`config.mk`:
```
export PLATFORM = asap7
export DESIGN_NAME = mem_ctrl_flat
export DESIGN_NICKNAME = d
export VERILOG_FILES = /design/src/rtl/mem_ctrl_pkg.sv /design/src/rtl/mem_ctrl_if.sv /design/src/rtl/mem_ctrl_ls_align.sv /design/src/rtl/mem_ctrl.sv /design/src/flat_wrapper.sv
export SDC_FILE = /design/constraint.sdc
export NUM_CORES = 1
export LEC_CHECK = 0
export ABC_AREA = 1
export BUFFER_PORTS_ARGS = -buffer_cell BUFx2_ASAP7_75t_R
export CAP_MARGIN = 20
export CORE_ASPECT_RATIO = 0.9
export CORE_MARGIN = 2
export CORE_UTILIZATION = 50
export CORNER = TC
export DETAILED_ROUTE_END_ITERATION = 8
export GPL_ROUTABILITY_DRIVEN = 0
export PLACE_DENSITY = 0.89
export SLEW_MARGIN = 20
export SYNTH_ARGS = -nofsm -noshare
export SYNTH_HDL_FRONTEND = slang
export SYNTH_HIERARCHICAL = 1
export SYNTH_MINIMUM_KEEP_SIZE = 0
export SYNTH_SLANG_ARGS = --single-unit
```
`constraint.sdc`:
```
# times in ps, capacitances in fF
create_clock -name clk -period 270 [get_ports clk]
set_input_delay 13.5 -clock clk [delete_from_list [all_inputs] [get_ports clk]]
set_output_delay 13.5 -clock clk [all_outputs]
set_load 1 [all_outputs]
```
`src/rtl/mem_ctrl_pkg.sv`:
```
// Shared codes for mem_ctrl: memory stage codes (common with mem), access sizes,
// FSM state encoding and the alignment rule used by MEM_CTRL_MISALIGN_CHECK_EN.
package mem_ctrl_pkg;

  localparam logic [1:0] IDLE  = 2'd0;
  localparam logic [1:0] READ  = 2'd1;
  localparam logic [1:0] WRITE = 2'd2;

  localparam logic [1:0] SIZE_B = 2'd0;
  localparam logic [1:0] SIZE_H = 2'd1;
  localparam logic [1:0] SIZE_W = 2'd2;

  typedef enum logic [2:0] {
    S_IDLE = 3'd0,
    S_RD   = 3'd1,
    S_WAIT = 3'd2,
    S_WR   = 3'd3,
    S_DONE = 3'd4
  } state_e;

  // Any size code other than byte/half is handled as a full word.
  function automatic logic is_misaligned(input logic [1:0] size, input logic [1:0] addr_lo);
    case (size)
      SIZE_B:  return 1'b0;
      SIZE_H:  return addr_lo[0];
      default: return addr_lo != 2'b00;
    endcase
  endfunction

endpackage

```
`src/rtl/mem_ctrl_if.sv`:
```
// Pipeline request/response and mem port bundle for mem_ctrl.
// Misalign flags exist only when MEM_CTRL_MISALIGN_CHECK_EN is defined.
interface mem_ctrl_if #(
  parameter int ADDR_WIDTH = 17,
  parameter int LEN        = 32
) ();
  import mem_ctrl_pkg::*;

  // req is held (with stable fields) until its done pulse; done is a single-cycle
  // pulse with the data output valid in that cycle. A dropped req still completes.
  logic                  if_req;
  logic [31:0]           if_addr;
  logic                  if_done;
  logic [LEN-1:0]        if_inst;
  logic                  ls_req;
  logic                  ls_we;
  logic [1:0]            ls_size;
  logic                  ls_signed;
  logic [31:0]           ls_addr;
  logic [LEN-1:0]        ls_wdata;
  logic                  ls_done;
  logic [LEN-1:0]        ls_rdata;
  logic [ADDR_WIDTH-1:0] mem_addr;
  logic [LEN-1:0]        mem_wdata;
  logic [1:0]            mem_stage_state;
  logic [LEN-1:0]        mem_rdata;
  state_e                dbg_state;
`ifdef MEM_CTRL_MISALIGN_CHECK_EN
  logic                  if_misalign;
  logic                  ls_misalign;
`endif

  modport master (
    output if_req, if_addr, ls_req, ls_we, ls_size, ls_signed, ls_addr, ls_wdata, mem_rdata,
    input  if_done, if_inst, ls_done, ls_rdata, mem_addr, mem_wdata, mem_stage_state, dbg_state
`ifdef MEM_CTRL_MISALIGN_CHECK_EN
    , input if_misalign, ls_misalign
`endif
  );

  modport slave (
    input  if_req, if_addr, ls_req, ls_we, ls_size, ls_signed, ls_addr, ls_wdata, mem_rdata,
    output if_done, if_inst, ls_done, ls_rdata, mem_addr, mem_wdata, mem_stage_state, dbg_state
`ifdef MEM_CTRL_MISALIGN_CHECK_EN
    , output if_misalign, ls_misalign
`endif
  );

endinterface

```
`src/rtl/mem_ctrl_ls_align.sv`:
```
// Load extraction/extension and sub-word store merge for mem_ctrl; with
// MEM_CTRL_MISALIGN_CHECK_EN it also flags misaligned incoming requests.
module mem_ctrl_ls_align
  import mem_ctrl_pkg::*;
#(
  parameter int LEN = 32
) (
  input  logic [1:0]     size_i,
  input  logic           signed_i,
  input  logic [LEN-1:0] wdata_i,
  input  logic [LEN-1:0] rdata_i,
  output logic [LEN-1:0] load_o,
  output logic [LEN-1:0] merge_o
`ifdef MEM_CTRL_MISALIGN_CHECK_EN
  ,
  input  logic [1:0]     req_size_i,
  input  logic [1:0]     req_addr_lo_i,
  output logic           misalign_o
`endif
);

  always_comb begin
    load_o  = rdata_i;
    merge_o = wdata_i;
    case (size_i)
      SIZE_B: begin
        load_o  = {{(LEN-8){signed_i & rdata_i[7]}}, rdata_i[7:0]};
        merge_o = {rdata_i[LEN-1:8], wdata_i[7:0]};
      end
      SIZE_H: begin
        load_o  = {{(LEN-16){signed_i & rdata_i[15]}}, rdata_i[15:0]};
        merge_o = {rdata_i[LEN-1:16], wdata_i[15:0]};
      end
      default: begin
        load_o  = rdata_i;
        merge_o = wdata_i;
      end
    endcase
  end

`ifdef MEM_CTRL_MISALIGN_CHECK_EN
  assign misalign_o = is_misaligned(req_size_i, req_addr_lo_i);
`endif

endmodule

```
`src/rtl/mem_ctrl.sv`:
```
// Arbitrating IF/LS memory controller driving the single shared mem port.
// Define MEM_CTRL_MISALIGN_CHECK_EN to reject misaligned requests.
module mem_ctrl
  import mem_ctrl_pkg::*;
#(
  parameter int ADDR_WIDTH = 17,
  parameter int LEN        = 32
) (
  input logic     clk,
  input logic     rst,
  mem_ctrl_if.slave bus
);

  state_e                state_q;
  logic                  is_ls_q, we_q, signed_q;
  logic [1:0]            size_q;
  logic [ADDR_WIDTH-1:0] addr_q;
  logic [LEN-1:0]        wdata_q, mem_wdata_q, if_inst_q, ls_rdata_q;
  logic                  if_done_q, ls_done_q;

  logic [LEN-1:0]        load_data, merge_word;
  logic [1:0]            req_size;
  logic [31:0]           req_addr;
  logic                  req_word_store;
  logic                  reject;

  // LS wins whenever both request; a waiting fetch is picked up on the next idle cycle.
  assign req_size       = bus.ls_req ? bus.ls_size : SIZE_W;
  assign req_addr       = bus.ls_req ? bus.ls_addr : bus.if_addr;
  assign req_word_store = bus.ls_req && bus.ls_we &&
                          (bus.ls_size != SIZE_B) && (bus.ls_size != SIZE_H);

`ifdef MEM_CTRL_MISALIGN_CHECK_EN
  logic if_mis_q, ls_mis_q;
  mem_ctrl_ls_align #(.LEN(LEN)) u_ls_align (
    .size_i        (size_q),
    .signed_i      (signed_q),
    .wdata_i       (wdata_q),
    .rdata_i       (bus.mem_rdata),
    .load_o        (load_data),
    .merge_o       (merge_word),
    .req_size_i    (req_size),
    .req_addr_lo_i (req_addr[1:0]),
    .misalign_o    (reject)
  );
  assign bus.if_misalign = if_mis_q;
  assign bus.ls_misalign = ls_mis_q;
`else
  mem_ctrl_ls_align #(.LEN(LEN)) u_ls_align (
    .size_i   (size_q),
    .signed_i (signed_q),
    .wdata_i  (wdata_q),
    .rdata_i  (bus.mem_rdata),
    .load_o   (load_data),
    .merge_o  (merge_word)
  );
  assign reject = 1'b0;
`endif

  always_ff @(posedge clk) begin
    if (rst) begin
      state_q     <= S_IDLE;
      is_ls_q     <= 1'b0;
      we_q        <= 1'b0;
      signed_q    <= 1'b0;
      size_q      <= SIZE_W;
      addr_q      <= '0;
      wdata_q     <= '0;
      mem_wdata_q <= '0;
      if_inst_q   <= '0;
      ls_rdata_q  <= '0;
      if_done_q   <= 1'b0;
      ls_done_q   <= 1'b0;
`ifdef MEM_CTRL_MISALIGN_CHECK_EN
      if_mis_q    <= 1'b0;
      ls_mis_q    <= 1'b0;
`endif
    end else begin
      if_done_q <= 1'b0;
      ls_done_q <= 1'b0;
`ifdef MEM_CTRL_MISALIGN_CHECK_EN
      if_mis_q  <= 1'b0;
      ls_mis_q  <= 1'b0;
`endif
      case (state_q)
        S_IDLE: begin
          if (bus.ls_req || bus.if_req) begin
            is_ls_q  <= bus.ls_req;
            we_q     <= bus.ls_req && bus.ls_we;
            size_q   <= req_size;
            signed_q <= bus.ls_signed;
            addr_q   <= req_addr[ADDR_WIDTH-1:0];
            wdata_q  <= bus.ls_wdata;
            if (reject) begin
              state_q <= S_DONE;
              if (bus.ls_req) begin
                ls_done_q  <= 1'b1;
                ls_rdata_q <= '0;
              end else begin
                if_done_q <= 1'b1;
                if_inst_q <= '0;
              end
`ifdef MEM_CTRL_MISALIGN_CHECK_EN
              ls_mis_q <= bus.ls_req;
              if_mis_q <= !bus.ls_req;
`endif
            end else if (req_word_store) begin
              mem_wdata_q <= bus.ls_wdata;
              state_q     <= S_WR;
            end else begin
              state_q <= S_RD;
            end
          end
        end
        S_RD: state_q <= S_WAIT;
        S_WAIT: begin
          // mem_rdata now holds the word read in S_RD.
          if (we_q) begin
            mem_wdata_q <= merge_word;
            state_q     <= S_WR;
          end else begin
            if (is_ls_q) begin
              ls_rdata_q <= load_data;
              ls_done_q  <= 1'b1;
            end else begin
              if_inst_q <= bus.mem_rdata;
              if_done_q <= 1'b1;
            end
            state_q <= S_DONE;
          end
        end
        S_WR: begin
          ls_done_q <= 1'b1;
          state_q   <= S_DONE;
        end
        S_DONE:  state_q <= S_IDLE;
        default: state_q <= S_IDLE;
      endcase
    end
  end

  assign bus.mem_stage_state = (state_q == S_RD) ? READ :
                               (state_q == S_WR) ? WRITE : IDLE;
  assign bus.mem_addr        = addr_q;
  assign bus.mem_wdata       = mem_wdata_q;
  assign bus.if_done         = if_done_q;
  assign bus.if_inst         = if_inst_q;
  assign bus.ls_done         = ls_done_q;
  assign bus.ls_rdata        = ls_rdata_q;
  assign bus.dbg_state       = state_q;

endmodule

```
`src/flat_wrapper.sv`:
```
// flat-port wrapper written by rule: the top's interface ports become plain ports
module mem_ctrl_flat import mem_ctrl_pkg::*;
#(
  parameter int ADDR_WIDTH = 17,
  parameter int LEN        = 32
)
  (clk, rst, bus_if_req, bus_if_addr, bus_ls_req, bus_ls_we, bus_ls_size, bus_ls_signed, bus_ls_addr, bus_ls_wdata, bus_mem_rdata, bus_if_done, bus_if_inst, bus_ls_done, bus_ls_rdata, bus_mem_addr, bus_mem_wdata, bus_mem_stage_state, bus_dbg_state);
  mem_ctrl_if #(.ADDR_WIDTH(ADDR_WIDTH), .LEN(LEN)) bus_i ();
  input logic clk;
  input logic rst;
  input wire logic [$bits(bus_i.if_req)-1:0] bus_if_req;
  input wire logic [$bits(bus_i.if_addr)-1:0] bus_if_addr;
  input wire logic [$bits(bus_i.ls_req)-1:0] bus_ls_req;
  input wire logic [$bits(bus_i.ls_we)-1:0] bus_ls_we;
  input wire logic [$bits(bus_i.ls_size)-1:0] bus_ls_size;
  input wire logic [$bits(bus_i.ls_signed)-1:0] bus_ls_signed;
  input wire logic [$bits(bus_i.ls_addr)-1:0] bus_ls_addr;
  input wire logic [$bits(bus_i.ls_wdata)-1:0] bus_ls_wdata;
  input wire logic [$bits(bus_i.mem_rdata)-1:0] bus_mem_rdata;
  output wire logic [$bits(bus_i.if_done)-1:0] bus_if_done;
  output wire logic [$bits(bus_i.if_inst)-1:0] bus_if_inst;
  output wire logic [$bits(bus_i.ls_done)-1:0] bus_ls_done;
  output wire logic [$bits(bus_i.ls_rdata)-1:0] bus_ls_rdata;
  output wire logic [$bits(bus_i.mem_addr)-1:0] bus_mem_addr;
  output wire logic [$bits(bus_i.mem_wdata)-1:0] bus_mem_wdata;
  output wire logic [$bits(bus_i.mem_stage_state)-1:0] bus_mem_stage_state;
  output wire logic [$bits(bus_i.dbg_state)-1:0] bus_dbg_state;
  assign bus_i.if_req = bus_if_req;
  assign bus_i.if_addr = bus_if_addr;
  assign bus_i.ls_req = bus_ls_req;
  assign bus_i.ls_we = bus_ls_we;
  assign bus_i.ls_size = bus_ls_size;
  assign bus_i.ls_signed = bus_ls_signed;
  assign bus_i.ls_addr = bus_ls_addr;
  assign bus_i.ls_wdata = bus_ls_wdata;
  assign bus_i.mem_rdata = bus_mem_rdata;
  assign bus_if_done = bus_i.if_done;
  assign bus_if_inst = bus_i.if_inst;
  assign bus_ls_done = bus_i.ls_done;
  assign bus_ls_rdata = bus_i.ls_rdata;
  assign bus_mem_addr = bus_i.mem_addr;
  assign bus_mem_wdata = bus_i.mem_wdata;
  assign bus_mem_stage_state = bus_i.mem_stage_state;
  assign bus_dbg_state = bus_i.dbg_state;
  mem_ctrl #(.ADDR_WIDTH(ADDR_WIDTH), .LEN(LEN)) u_core (.clk(clk), .rst(rst), .bus(bus_i));
endmodule
```
# --- Word-level counts from Yosys, hierarchy flattened ---
# Cells that the tools add are included.
classes:
  n_eq_ne: 8
  n_mux: 18
  bitwise: 5
  reduce_logical: 13
ops:
  columns: ["operator", "n"]
  rows:
  - ["one-hot mux 32 bit (2 select lines)", 3]
  - ["two-way mux 32 bit", 3]
  - ["two-way mux 17 bit", 1]
  - ["one-hot mux 3 bit (4 select lines)", 1]
  - ["two-way mux 2 bit", 4]
  - ["inequality test 2 x 1 -> 1 bit (second input constant)", 4]
  - ["== test 3 x 2 -> 1 bit (second input constant)", 2]
  - ["two-way mux 3 bit", 2]
  - ["AND reduction 3 bit", 2]
  - ["AND reduction 4 bit", 1]
  - ["nonzero test 2 bit", 2]
  - ["== test 3 x 1 -> 1 bit (second input constant)", 1]
  - ["logical AND 1 bit", 3]
  - ["logical NOT 3 bit", 1]
  - ["two-way mux 1 bit", 3]
  - ["inverter 1 bit", 3]
  - ["OR reduction 3 bit", 1]
  - ["bitwise AND 1 bit", 2]
  - ["== test 2 x 1 -> 1 bit (second input constant)", 1]
  - ["logical NOT 2 bit", 1]
  - ["one-hot mux 1 bit (2 select lines)", 1]
  - ["AND reduction 2 bit", 1]
  - ["logical OR 1 bit", 1]
word_totals:
  register_bits: 155
  input_bits: 136
  word_cells: 56

# --- Longest topological paths before layout ---
# Gate-level depths: netlist (run 1).
logic_depth:
  ltp_word: 6
  mapped_depth: 10
  depth_no_buf: 8

# --- Modules after synthesis ---
# The synthesis (run 1) kept the hierarchy.
by_module_without_submodules:
  columns: ["module", "n_inst", "cells_each", "area_each_um2"]
  rows:
  - ["mem_ctrl", 1, 979, 124.484]
  - ["mem_ctrl_ls_align", 1, 131, 12.816]

# --- Worst setup path before layout (run 1) ---
# Ideal clock, no wire load.
synth_timing:
  path_type: "reg-to-reg"
  startpoint: "register u_core.state_q[1], in the netlist u_core/bus.dbg_state[1]"
  endpoint: "register u_core.mem_wdata_q[11], in the netlist u_core/bus.mem_wdata[11]"
  setup_ps: 21.5
  arrival_ps: 243.8
  setup_slack_ps: 4.7
  stages_incl_launch_ff: 7
  n_path_buf: 1
  synth_period_minus_slack_ps: 265.3
  cell_sequence: "DFFHQNx1 NAND2x1 NOR2x2 NAND2x1 BUFx2 NAND3x1 AOI21x1"
synth_via:
  elab_chain_len: 3
synth_lines:
  columns: ["element", "line_no", "rtl"]
  rows:
  - ["from (decl)", "mem_ctrl.sv:14", "state_e state_q;"]
  - ["from (signal assigned)", "mem_ctrl.sv:62", "state_q <= S_IDLE;"]
  - ["from (signal assigned)", "mem_ctrl.sv:95", "state_q <= S_DONE;"]
  - ["from (signal assigned)", "mem_ctrl.sv:109", "state_q <= S_WR;"]
  - ["== test 3 x 2 -> 1 bit or logical NOT 3 bit (tied branches)", "mem_ctrl.sv:85", "case (state_q)"]
  - ["inequality test 2 x 1 -> 1 bit (no source line) or nonzero test 2 bit (tied branches)", null, null]
  - ["AND reduction 4 bit (no source line)", null, null]
  - ["to (signal assigned)", "mem_ctrl.sv:108", "mem_wdata_q <= bus.ls_wdata;"]
  - ["to (signal assigned)", "mem_ctrl.sv:119", "mem_wdata_q <= merge_word;"]
  - ["to (decl)", "mem_ctrl.sv:18", "logic [LEN-1:0] wdata_q, mem_wdata_q, if_inst_q, ls_rdata_q;"]
# Parallel ways exist; a longest one is shown, timed or not.
# A chain may end at the register's enable or synchronous reset.

# --- Worst setup path in the final report (run 1) ---
layout_timing:
  startpoint: "register u_core.state_q[2], in the netlist u_core/bus.dbg_state[2]"
  endpoint: "register u_core.if_inst_q[18], in the netlist u_core/bus.if_inst[18]"
layout_via:
  elab_chain_len: 2
layout_lines:
  columns: ["element", "line_no", "rtl"]
  rows:
  - ["== test 3 x 2 -> 1 bit", "mem_ctrl.sv:85", null]
  - ["AND reduction 3 bit (no source line)", null, null]
  - ["to (signal assigned)", "mem_ctrl.sv:126", "if_inst_q <= bus.mem_rdata;"]
  - ["to (decl)", "mem_ctrl.sv:18", null]
# Every way passes these cells.

==> results of run 1 <==
synthesized netlist by cell type (all sizes together):
cell    number  share of area
OA21         6         0.0045
DFFHQN     155           0.33
AO21        19          0.012
OAI22        8         0.0085
AOI21      172           0.15
OAI21      162           0.14
AND4         1        0.00074
NAND2      120          0.078
NOR2        22          0.017
AND2        36          0.023
AND3         3         0.0019
INV        204          0.066
NAND3       98           0.12
BUF        104          0.060
worst reg2reg max path, stage by stage, from the launching register on:
cell      delay [ps]
DFFHQNx1          67
INVx2             22
NOR2x2            21
NAND3x2           21
BUFx24            34
OAI21x1           73
AOI21x1           17
cell usage in the layout, fill, tap and decap left out, types with 21 or more instances in the layout:
master	synthesis	final
NAND3x1	97	96
NAND2x1	117	117
AND2x2	36	35
BUFx10	0	22
BUFx2	87	561
DFFHQNx1	155	153
BUFx6f	4	21
INVx1	200	198
AOI21x1	172	172
OAI21x1	162	162
power by group through the flow:
stage | clock network [mW] | registers (mW) | logic, mW
2_1_floorplan | 0 | 0.842 | 0.588
3_3_place_gp | 0 | 0.845 | 0.719
3_5_place_dp | 0 | 0.845 | 0.727
4_1_cts | 0.707 | 0.821 | 0.835
5_1_grt | 0.728 | 0.823 | 0.909
6_report | 0.705 | 0.822 | 0.875
layout make-up:
cell class              count  area share
multi-input cells         647       0.402
repair buffers            609       0.255
flip-flops and latches    155       0.242
inverters                 204      0.0485
clock buffers              21      0.0244
well taps                 114      0.0178
clock inverters            11      0.0105
state kept, by name, indices dropped and copies added (netlist names):
register / count
u_core/bus.mem_addr: 17
u_core/signed_q: 1
u_core/bus.if_done: 1
u_core/is_ls_q: 1
u_core/size_q: 2
u_core/bus.dbg_state: 3
u_core/wdata_q: 32
u_core/bus.mem_wdata: 32
u_core/bus.if_inst: 32
u_core/bus.ls_done: 1
u_core/we_q: 1
u_core/bus.ls_rdata: 32
cell families after synthesis:
| logic type | Yosys count | synth area share |
|---|---|---|
| DFF | 155 | 0.329 |
| and+or+nand+nor | 280 | 0.236 |
| AOI/OAI and AO/OA | 367 | 0.309 |
| buffers and inverters | 308 | 0.126 |
layer usage:
| metal | routed length [um] | GRT usage |
|---|---|---|
| M2 | 1340 | 0.214 |
| M3 | 1900 | 0.209 |
| M4 | 484 | 0.0492 |
| M5 | 133 | 0.0242 |
| M6 | 0 | 0 |
| M7 | 0 | 0 |
path summary, 6_finish.rpt:
check	from	endpoint	slack [ps]	cells past startpoint
max	u_core/bus.dbg_state[2]	u_core/bus.if_inst[18]	-4	6
min	bus_mem_rdata[12]	u_core/bus.ls_rdata[12]	2	6
max reg2reg	u_core/bus.dbg_state[2]	u_core/bus.if_inst[18]	-4	6
min reg2reg	u_core/bus.ls_rdata[16]	u_core/bus.ls_rdata[16]	62	3
repair_timing:
action,in CTS,in global routing
endpoints found under the hold margin,151,35
pin swaps,0,1
setup buffers,2,1
gates cloned,0,0
setup endpoints to repair,1,17
gates resized for setup,2,4
hold buffers,287,50
==> flow_summary_export.csv, run 1 <==
group,metric,value,unit
timing,fmax,3650,MHz
power,swShare,0.362,
clocking,clkLatencyLatePin,86,ps
run,drv_cap,0,
synth,yosysSeqAreaShare,0.329,
synth,syn-cell-area,137,um^2
clocking,cts_tree,"built",
timing,fin_ws,-3.64,ps
timing,setup_viol,1,
drt,drc,0,
setup_path,path_cells,"INVx2 > NOR2x2 > NAND3x2 > BUFx24 > OAI21x1 > AOI21x1",
die,placementRows,57,
timing,period_needed,274,ps
clocking,h-tree-depth,4,
power,p_comb_frac,0.364,
synth,syn_inst,1110,
placement,numPortBuffers,225,
setup_path,path_buf_inv,2,
synth,synth.distinct_cells,23,
die,core,268,um^2
die,die_area,423,um^2
setup_path,crit_arrival,339,ps
power,p_seq_frac,0.342,
final_layout,fill_cells,1093,
placement,post-dp-hpwl,2410,um
drt,routedWlPerCell,2.19,um
timing,hold_slack,1.97,ps
clocking,cts_root_buffer,"BUFx4",
synth,syn-mean-instance-area,0.124,um^2
timing,worst_slew_pin_slew,153,ps
synth,yosysWarningCount,34,
placement,dpl_cell_area,155,um^2
power,power,2.40,mW
final_layout,multi_input_area,75.0,um^2
clocking,clkTransAtPathRegs,18,ps
drt,ant_nets,0,
setup_path,slowest_stage,"DFFHQNx1",
timing,grt_setup_unrepaired,"true",
setup_path,max_stage_delay,67,ps
final_layout,final-seq-area,45.2,um^2
final_layout,design_area,187,um^2
final_layout,diodes,0,
placement,pre_cts_slack,18.8,ps
synth,syn_nets,1246,
setup_path,cp_top_family,"flip-flops",
final_layout,area_growth,36.0,%
grt,grt_max_degree,66,
timing,fin_crit_sh,1.01,
final_layout,drive_gt1_frac,0.427,
grt,grt_overflow_total,0,
power,p_per_area,12900,nW/um^2
setup_path,crit_fanout,64,
run_status,status,"finished with violations",
run_status,violations,"setup timing",
drt,first_pass_iters,4,
setup_path,worst_setup_path_start_kind,"flop",
power,net-switching-power,869,uW
power,leakage,171,nW
drt,first_iter_violations,208,
worst_hold_path,hold_class,"in -> reg",
timing,timing.slew.headroom,0.523,
die,dieWidth,21.5,um
power,ir_drop,6.12,mV
final_layout,utilization,0.698,
placement,dp.cells,1389,
setup_path,end_kind,"flop",
drt,viasPerCell,6.65,
timing,tns,-3.64,ps
die,dieHeight,19.7,um
synth,ys_ff_latch,155,
timing,slew_viol_final,0,
clocking,cts.sinks,155,
power,clkPwrFrac,0.294,
grt,grt_use_total,0.102,
final_layout,nets,1770,
final_layout,finalNonFillerCells,1761,
timing,hold_viol,0,
setup_path,crit_required,335,ps
power,p_int,1.53,mW
drt,vias,11700,
die,io_pins,256,
die,start_util,0.513,
grt,grt_first_pass_wirelength,5570,um
clocking,numCtsBuffers,17,
grt,grt_pass1_vias,10800,
drt,drt_wl_total,3860,um
clocking,clockBufferDepth,2,
timing,finClkSkew,4.93,ps
setup_path,crit_type,"reg -> reg",
No activity file was read; power rests on OpenSTA's default activity.
==> inputs of run 2 (changes only) <==
--- a/config.mk
+++ b/config.mk
@@ -5,7 +5,6 @@
 export SDC_FILE = /design/constraint.sdc
 export NUM_CORES = 1
 export LEC_CHECK = 0
-export ABC_AREA = 1
 export BUFFER_PORTS_ARGS = -buffer_cell BUFx2_ASAP7_75t_R
 export CAP_MARGIN = 20
 export CORE_ASPECT_RATIO = 0.9
@@ -14,7 +13,7 @@
 export CORNER = TC
 export DETAILED_ROUTE_END_ITERATION = 8
 export GPL_ROUTABILITY_DRIVEN = 0
-export PLACE_DENSITY = 0.89
+export PLACE_DENSITY = 0.88
 export SLEW_MARGIN = 20
 export SYNTH_ARGS = -nofsm -noshare
 export SYNTH_HDL_FRONTEND = slang
==> constraint.sdc (replaced) <==
# times in ps, capacitances in fF
create_clock -name clk -period 310 [get_ports clk]
set_input_delay 15.5 -clock clk [delete_from_list [all_inputs] [get_ports clk]]
set_output_delay 15.5 -clock clk [all_outputs]
set_load 1 [all_outputs]
==> flow_summary_export.csv, run 2 <==
group,metric,value,unit
setup_path,crit_type,"reg -> reg",
timing,grt_setup_unrepaired,"false",
grt,grt_first_pass_wirelength,4860,um
setup_path,max_stage_delay,79,ps
clocking,h-tree-depth,4,
drt,routedWlPerCell,2.31,um
synth,syn_nets,1037,
synth,yosysTopAreaCellShare,0.410,
clocking,cts_tree,"built",
power,ir_drop,5.71,mV
die,die_area,355,um^2
final_layout,final_cell_mix,"BUFx2 (456), INVx1 (171), DFFHQNx1 (155)",
setup_path,r2r_slack,2,ps
timing,finClkSkew,5.49,ps
setup_path,worst_setup_path_start_kind,"flop",
power,leakage,141,nW
timing,tns,0,ps
run_status,status,"finished, final reports clean",
final_layout,diodes,0,
timing,period_needed,308,ps
timing,hold_viol,0,
drt,drt_wl_total,3280,um
final_layout,design_area,147,um^2
grt,grt_max_degree,66,
timing,hold_slack,2.53,ps
die,io_pins,256,
placement,post-dp-hpwl,2060,um
synth,synthTopCellsByCount,"INVx1 (172), DFFHQNx1 (155), OA211x2 (146)",
synth,yosysTopAreaCell,"DFFHQNx1",
synth,synth_compound_area_frac,0.262,
final_layout,area_growth,33.0,%
setup_path,crit_arrival,379,ps
clocking,numCtsBuffers,17,
synth,synthSimpleGateAreaFrac,0.187,
synth,async_reset_ff_frac,0,
synth,syn-mean-instance-area,0.122,um^2
clocking,cts_root_buffer,"BUFx4",
drt,ant_nets,0,
placement,dpl_cell_area,124,um^2
clocking,cts.sinks,155,
synth,synthAdderAreaFrac,0,
synth,synth_area_leaders,"DFFHQNx1 (41%), OA211x2 (15%), INVx1 (6.8%), NAND2x1 (6.5%), AO21x1 (5.2%)",
grt,grt_use_total,0.106,
clocking,clkLatencyLatePin,85,ps
timing,setup_viol,0,
clocking,clkTransAtPathRegs,17,ps
placement,numPortBuffers,225,
synth,syn-cell-area,110,um^2
synth,yosysSeqAreaShare,0.410,
drt,viasPerCell,6.99,
synth,ys_ff_latch,155,
drt,drc,0,
placement,dp.cells,1154,
die,core,214,um^2
synth,syn_inst,901,
synth,synth.most_common_cell,"INVx1",
timing,slew_viol_final,0,
synth,yosysWarningCount,34,
setup_path,crit_required,381,ps
grt,grt_pass1_vias,9174,
synth,synth.distinct_cells,30,
final_layout,drive_gt1_frac,0.562,
power,p_per_area,11900,nW/um^2
die,dieHeight,18.1,um
final_layout,nets,1437,
die,placementRows,51,
drt,vias,9903,
worst_hold_path,hold_class,"in -> reg",
run,drv_cap,0,
timing,worst_slew_pin_slew,105,ps
setup_path,slowest_stage,"DFFHQNx1",
timing,fin_crit_sh,0.993,
setup_path,path_cells,"INVx2 > OR5x1 > BUFx6f > NAND2x1 > OA211x2 > BUFx2",
drt,first_pass_iters,4,
synth,synth_comb_area_leader,"compound AO/OA/AOI/OAI gates",
setup_path,end_kind,"flop",
die,dieWidth,19.7,um
die,start_util,0.515,
drt,first_iter_violations,326,
grt,grt_overflow_total,0,
timing,fmax,3250,MHz
timing,timing.slew.headroom,0.673,
final_layout,final_common_cell,"BUFx2",
setup_path,crit_fanout,42,
synth,synthFlopType,"DFFHQNx1",
synth,synth_xor_area_frac,0,
clocking,clockBufferDepth,2,
final_layout,finalNonFillerCells,1416,
## run 2: changes by cell type after synthesis, moves of 28 or more
cell	change
OA211x2	+146
NAND2x1	-35
AOI21x1	-170
AND4x1	+33
OR2x2	+34
AO21x1	+46
NAND3x1	-97
OR3x1	+35
INVx1	-28
OAI21x1	-161
## run 2: per-layer routing
metal / GRT usage / vias to the layer above / wire (um)
M4: 0.0599 / 121 / 463
M5: 0.0260 / 2 / 99
M2: 0.210 / 5172 / 1080
M7: 0 / - / 0
M1: - / 3799 / -
M6: 0 / 0 / 3
M3: 0.221 / 809 / 1630
## run 2: logic make-up after synthesis
logic type             after synthesis
AOI/OAI and AO/OA                  253
buffers and inverters              268
DFF                                155
and+or+nand+nor                    225
## run 2: where the power goes
part	internal, mW	switching (mW)	total, mW
logic	0.238	0.202	0.440
clock network	0.362	0.241	0.602
registers	0.680	0.0284	0.708
## run 2: path summary, 6_finish.rpt
check / from / end / cells past startpoint
max: u_core/bus.dbg_state[0] / u_core/bus.if_inst[10] / 6
min: bus_ls_wdata[8] / u_core/wdata_q[8] / 4
max reg2reg: u_core/bus.dbg_state[0] / u_core/bus.if_inst[10] / 6
min reg2reg: u_core/we_q / u_core/bus.dbg_state[2] / 2
## run 2: what timing repair did
item / 4_1_cts / 5_1_grt
resized for setup: 0 / 2
endpoints found under the setup margin: 0 / 31
endpoints found under the hold margin: 151 / 28
hold buffers: 205 / 24
setup buffers: 0 / 0
## run 2: layout make-up
cell class | instances | area (um^2)
clock buffers | 27 | 5.35
clock inverters | 5 | 0.452
fillers | 979 | 67.5
inverters | 176 | 7.79
multi-input cells | 479 | 49.7
flip-flops and latches | 155 | 45.2
well taps | 102 | 2.97
repair buffers | 472 | 35.2
## run 2: through the flow
| step | utilization | total power [mW] | setup slack, ps |
|---|---|---|---|
| after floorplan | - | 1.01 | 57.0 |
| after global placement | 0.579 | 1.09 | 19.6 |
| after detailed placement | 0.579 | 1.09 | 13.4 |
| after CTS | 0.676 | 1.73 | 9.02 |
| after global routing | 0.685 | 1.79 | 1.17 |
| final | 0.685 | 1.75 | 2.25 |
## run 2: worst max-delay path, delay by kind of cell (launching register included)
kind / cells / cell delay, ps
AND/OR/NAND/NOR: 2 / 81
flip-flops: 1 / 79
buffers and inverters: 3 / 77
AO/OA/AOI/OAI: 1 / 30
==> inputs of run 3 (changes only) <==
--- a/config.mk
+++ b/config.mk
@@ -9,12 +9,11 @@
 export CAP_MARGIN = 20
 export CORE_ASPECT_RATIO = 0.9
 export CORE_MARGIN = 2
-export CORE_UTILIZATION = 50
+export CORE_UTILIZATION = 53
 export CORNER = TC
 export DETAILED_ROUTE_END_ITERATION = 8
 export GPL_ROUTABILITY_DRIVEN = 0
-export PLACE_DENSITY = 0.88
-export SLEW_MARGIN = 20
+export PLACE_DENSITY = 0.92
 export SYNTH_ARGS = -nofsm -noshare
 export SYNTH_HDL_FRONTEND = slang
 export SYNTH_HIERARCHICAL = 1
==> flow_summary_export.csv, run 3 (synthesis results as in run 2) <==
group,metric,value,unit
run_status,status,"finished, final reports clean",
drt,first_pass_iters,5,
setup_path,cp_top_family,"buffers and inverters",
die,start_util,0.540,
clocking,h-tree-depth,4,
drt,route.m3.wl,1740,um
setup_path,slowest_stage,"DFFHQNx2",
final_layout,finalNonFillerCells,1439,
grt,grt_pass1_vias,9328,
timing,fin_crit_sh,0.972,
grt,grt_use_total,0.113,
final_layout,design_area,149,um^2
placement,post-dp-hpwl,2030,um
timing,hold_viol,0,
setup_path,timing.rr.start,"u_core/bus.dbg_state[0]",
drt,vias,10200,
drt,wl_m2,1100,um
drt,viasPerCell,7.12,
timing,slew_viol_final,0,
clocking,clkTransAtPathRegs,16,ps
power,leakage,144,nW
clocking,clockBufferDepth,2,
die,placementRows,50,
clocking,clkLatencyLatePin,84,ps
final_layout,utilization,0.729,
clocking,cts.sinks,155,
setup_path,worst_setup_path_start_kind,"flop",
timing,timing.slew.headroom,0.475,
die,core,204,um^2
clocking,cts_root_buffer,"BUFx4",
drt,drc,0,
worst_hold_path,hold_path_startpoint,"bus_ls_wdata[14]",
power,p_per_area,11700,nW/um^2
drt,first_iter_violations,335,
power,power,1.74,mW
setup_path,crit_fanout,23,
setup_path,r2r-end,"u_core/size_q[0]",
power,ir_drop,6.03,mV
timing,finClkSkew,5.27,ps
final_layout,fill_cells,840,
placement,dpl_cell_area,124,um^2
worst_hold_path,worstHoldPathCells,4,
timing,fmax,3320,MHz
final_layout,nets,1463,
clocking,cts_tree,"built",
die,die_area,340,um^2
final_layout,drive_gt1_frac,0.574,
setup_path,crit_arrival,372,ps
grt,grt_overflow_total,0,
die,io_pins,256,
setup_path,end_kind,"flop",
timing,worst_slew_pin_slew,168,ps
setup_path,crit_required,381,ps
drt,drt_wl_total,3440,um
final_layout,area_growth,34.9,%
setup_path,max_stage_delay,74,ps
worst_hold_path,whs_endpoint,"u_core/bus.mem_wdata[14]",
timing,setup_viol,0,
final_layout,final_common_cell,"BUFx2",
drt,wl_m4,485,um
die,dieHeight,17.7,um
final_layout,final_cell_mix,"BUFx2 (475), INVx1 (171), DFFHQNx1 (152)",
drt,ant_nets,0,
grt,grt_first_pass_wirelength,4960,um
drt,routedWlPerCell,2.39,um
placement,numPortBuffers,225,
run,drv_cap,0,
setup_path,path_cells,"BUFx3 > AND3x4 > OAI21x1 > BUFx3 > AO32x1 > BUFx2 > AND2x2 > BUFx2",
clocking,numCtsBuffers,17,
setup_path,crit_type,"reg -> reg",
worst_hold_path,hold_class,"in -> reg",
setup_path,reg2regPathDepth,8,
setup_path,r2r_slack,9,ps
timing,period_needed,301,ps
die,dieWidth,19.2,um
grt,grt_max_degree,136,
placement,dp.cells,1153,
setup_path,path_buf_inv,4,
final_layout,diodes,0,
run 3: cell count changes in the layout (fill, tap and decap cells not counted), moves of 2 or more:
cell | before | now
BUFx10 | 20 | 17
BUFx2 | 456 | 475
BUFx3 | 10 | 14
DFFHQNx1 | 155 | 152
DFFHQNx2 | 0 | 3
INVx3 | 3 | 5
INVx6 | 0 | 2
NAND2x1 | 82 | 80
NAND2x2 | 0 | 2
run 3: repair_timing:
action                                 CTS  global route
setup buffers                            0             4
setup endpoints to repair                0            22
gates resized for setup                  0            10
hold buffers                           224            26
endpoints found under the hold margin  151            30
run 3: worst reg2reg max path, stage delays in order (launching register included):
cell	delay, ps
DFFHQNx2	74
BUFx3	28
AND3x4	28
OAI21x1	12
BUFx3	50
AO32x1	41
BUFx2	19
AND2x2	18
BUFx2	18
run 3: worst max-delay path by stage:
| stage | from | endpoint | slack, ps | cells past startpoint |
|---|---|---|---|---|
| after floorplan | u_core/bus.dbg_state[1] | u_core/bus.mem_wdata[23] | 57 | 6 |
| after global placement | u_core/bus.dbg_state[2] | u_core/bus.mem_wdata[21] | 33 | 4 |
| after detailed placement | u_core/bus.dbg_state[0] | u_core/bus.if_inst[24] | 28 | 5 |
| after CTS | u_core/bus.dbg_state[1] | bus_mem_stage_state[1] | 9 | 4 |
| after global routing | u_core/bus.dbg_state[1] | bus_mem_stage_state[1] | -0.01 | 4 |
| final | u_core/bus.dbg_state[0] | u_core/size_q[0] | 9 | 8 |
run 3: layout make-up:
cell class | count | area [um^2] | share of cell area
sequential | 155 | 45.2 | 0.304
tap | 100 | 2.92 | 0.0196
multi-input combinational | 478 | 49.7 | 0.334
clock inverter | 9 | 1.08 | 0.00725
timing repair buffer | 499 | 37.3 | 0.251
inverter | 176 | 7.80 | 0.0524
clock buffer | 22 | 4.68 | 0.0315
run 3: metal layers:
| metal | global-route usage | share of wire |
|---|---|---|
| M2 | 0.221 | 0.32 |
| M3 | 0.237 | 0.51 |
| M4 | 0.0624 | 0.14 |
| M5 | 0.0285 | 0.033 |
| M6 | 0 | 0 |
| M7 | 0 | 0 |
run 3: power by group:
part | switching, mW | internal [mW]
Combinational | 0.207 | 0.245
Sequential | 0.0293 | 0.680
Clock | 0.251 | 0.331
run 3: metrics by stage:
stage / TNS [ps] / setup slack, ps / hold WS [ps]
after CTS: 0 / 9.16 / 0.137
after global placement: 0 / 32.9 / 52.6
after global routing: -0.0119 / -0.0119 / 0.315
after detailed placement: 0 / 28.3 / 52.9
final: 0 / 8.66 / 4.05
after floorplan: 0 / 57.0 / 34.9
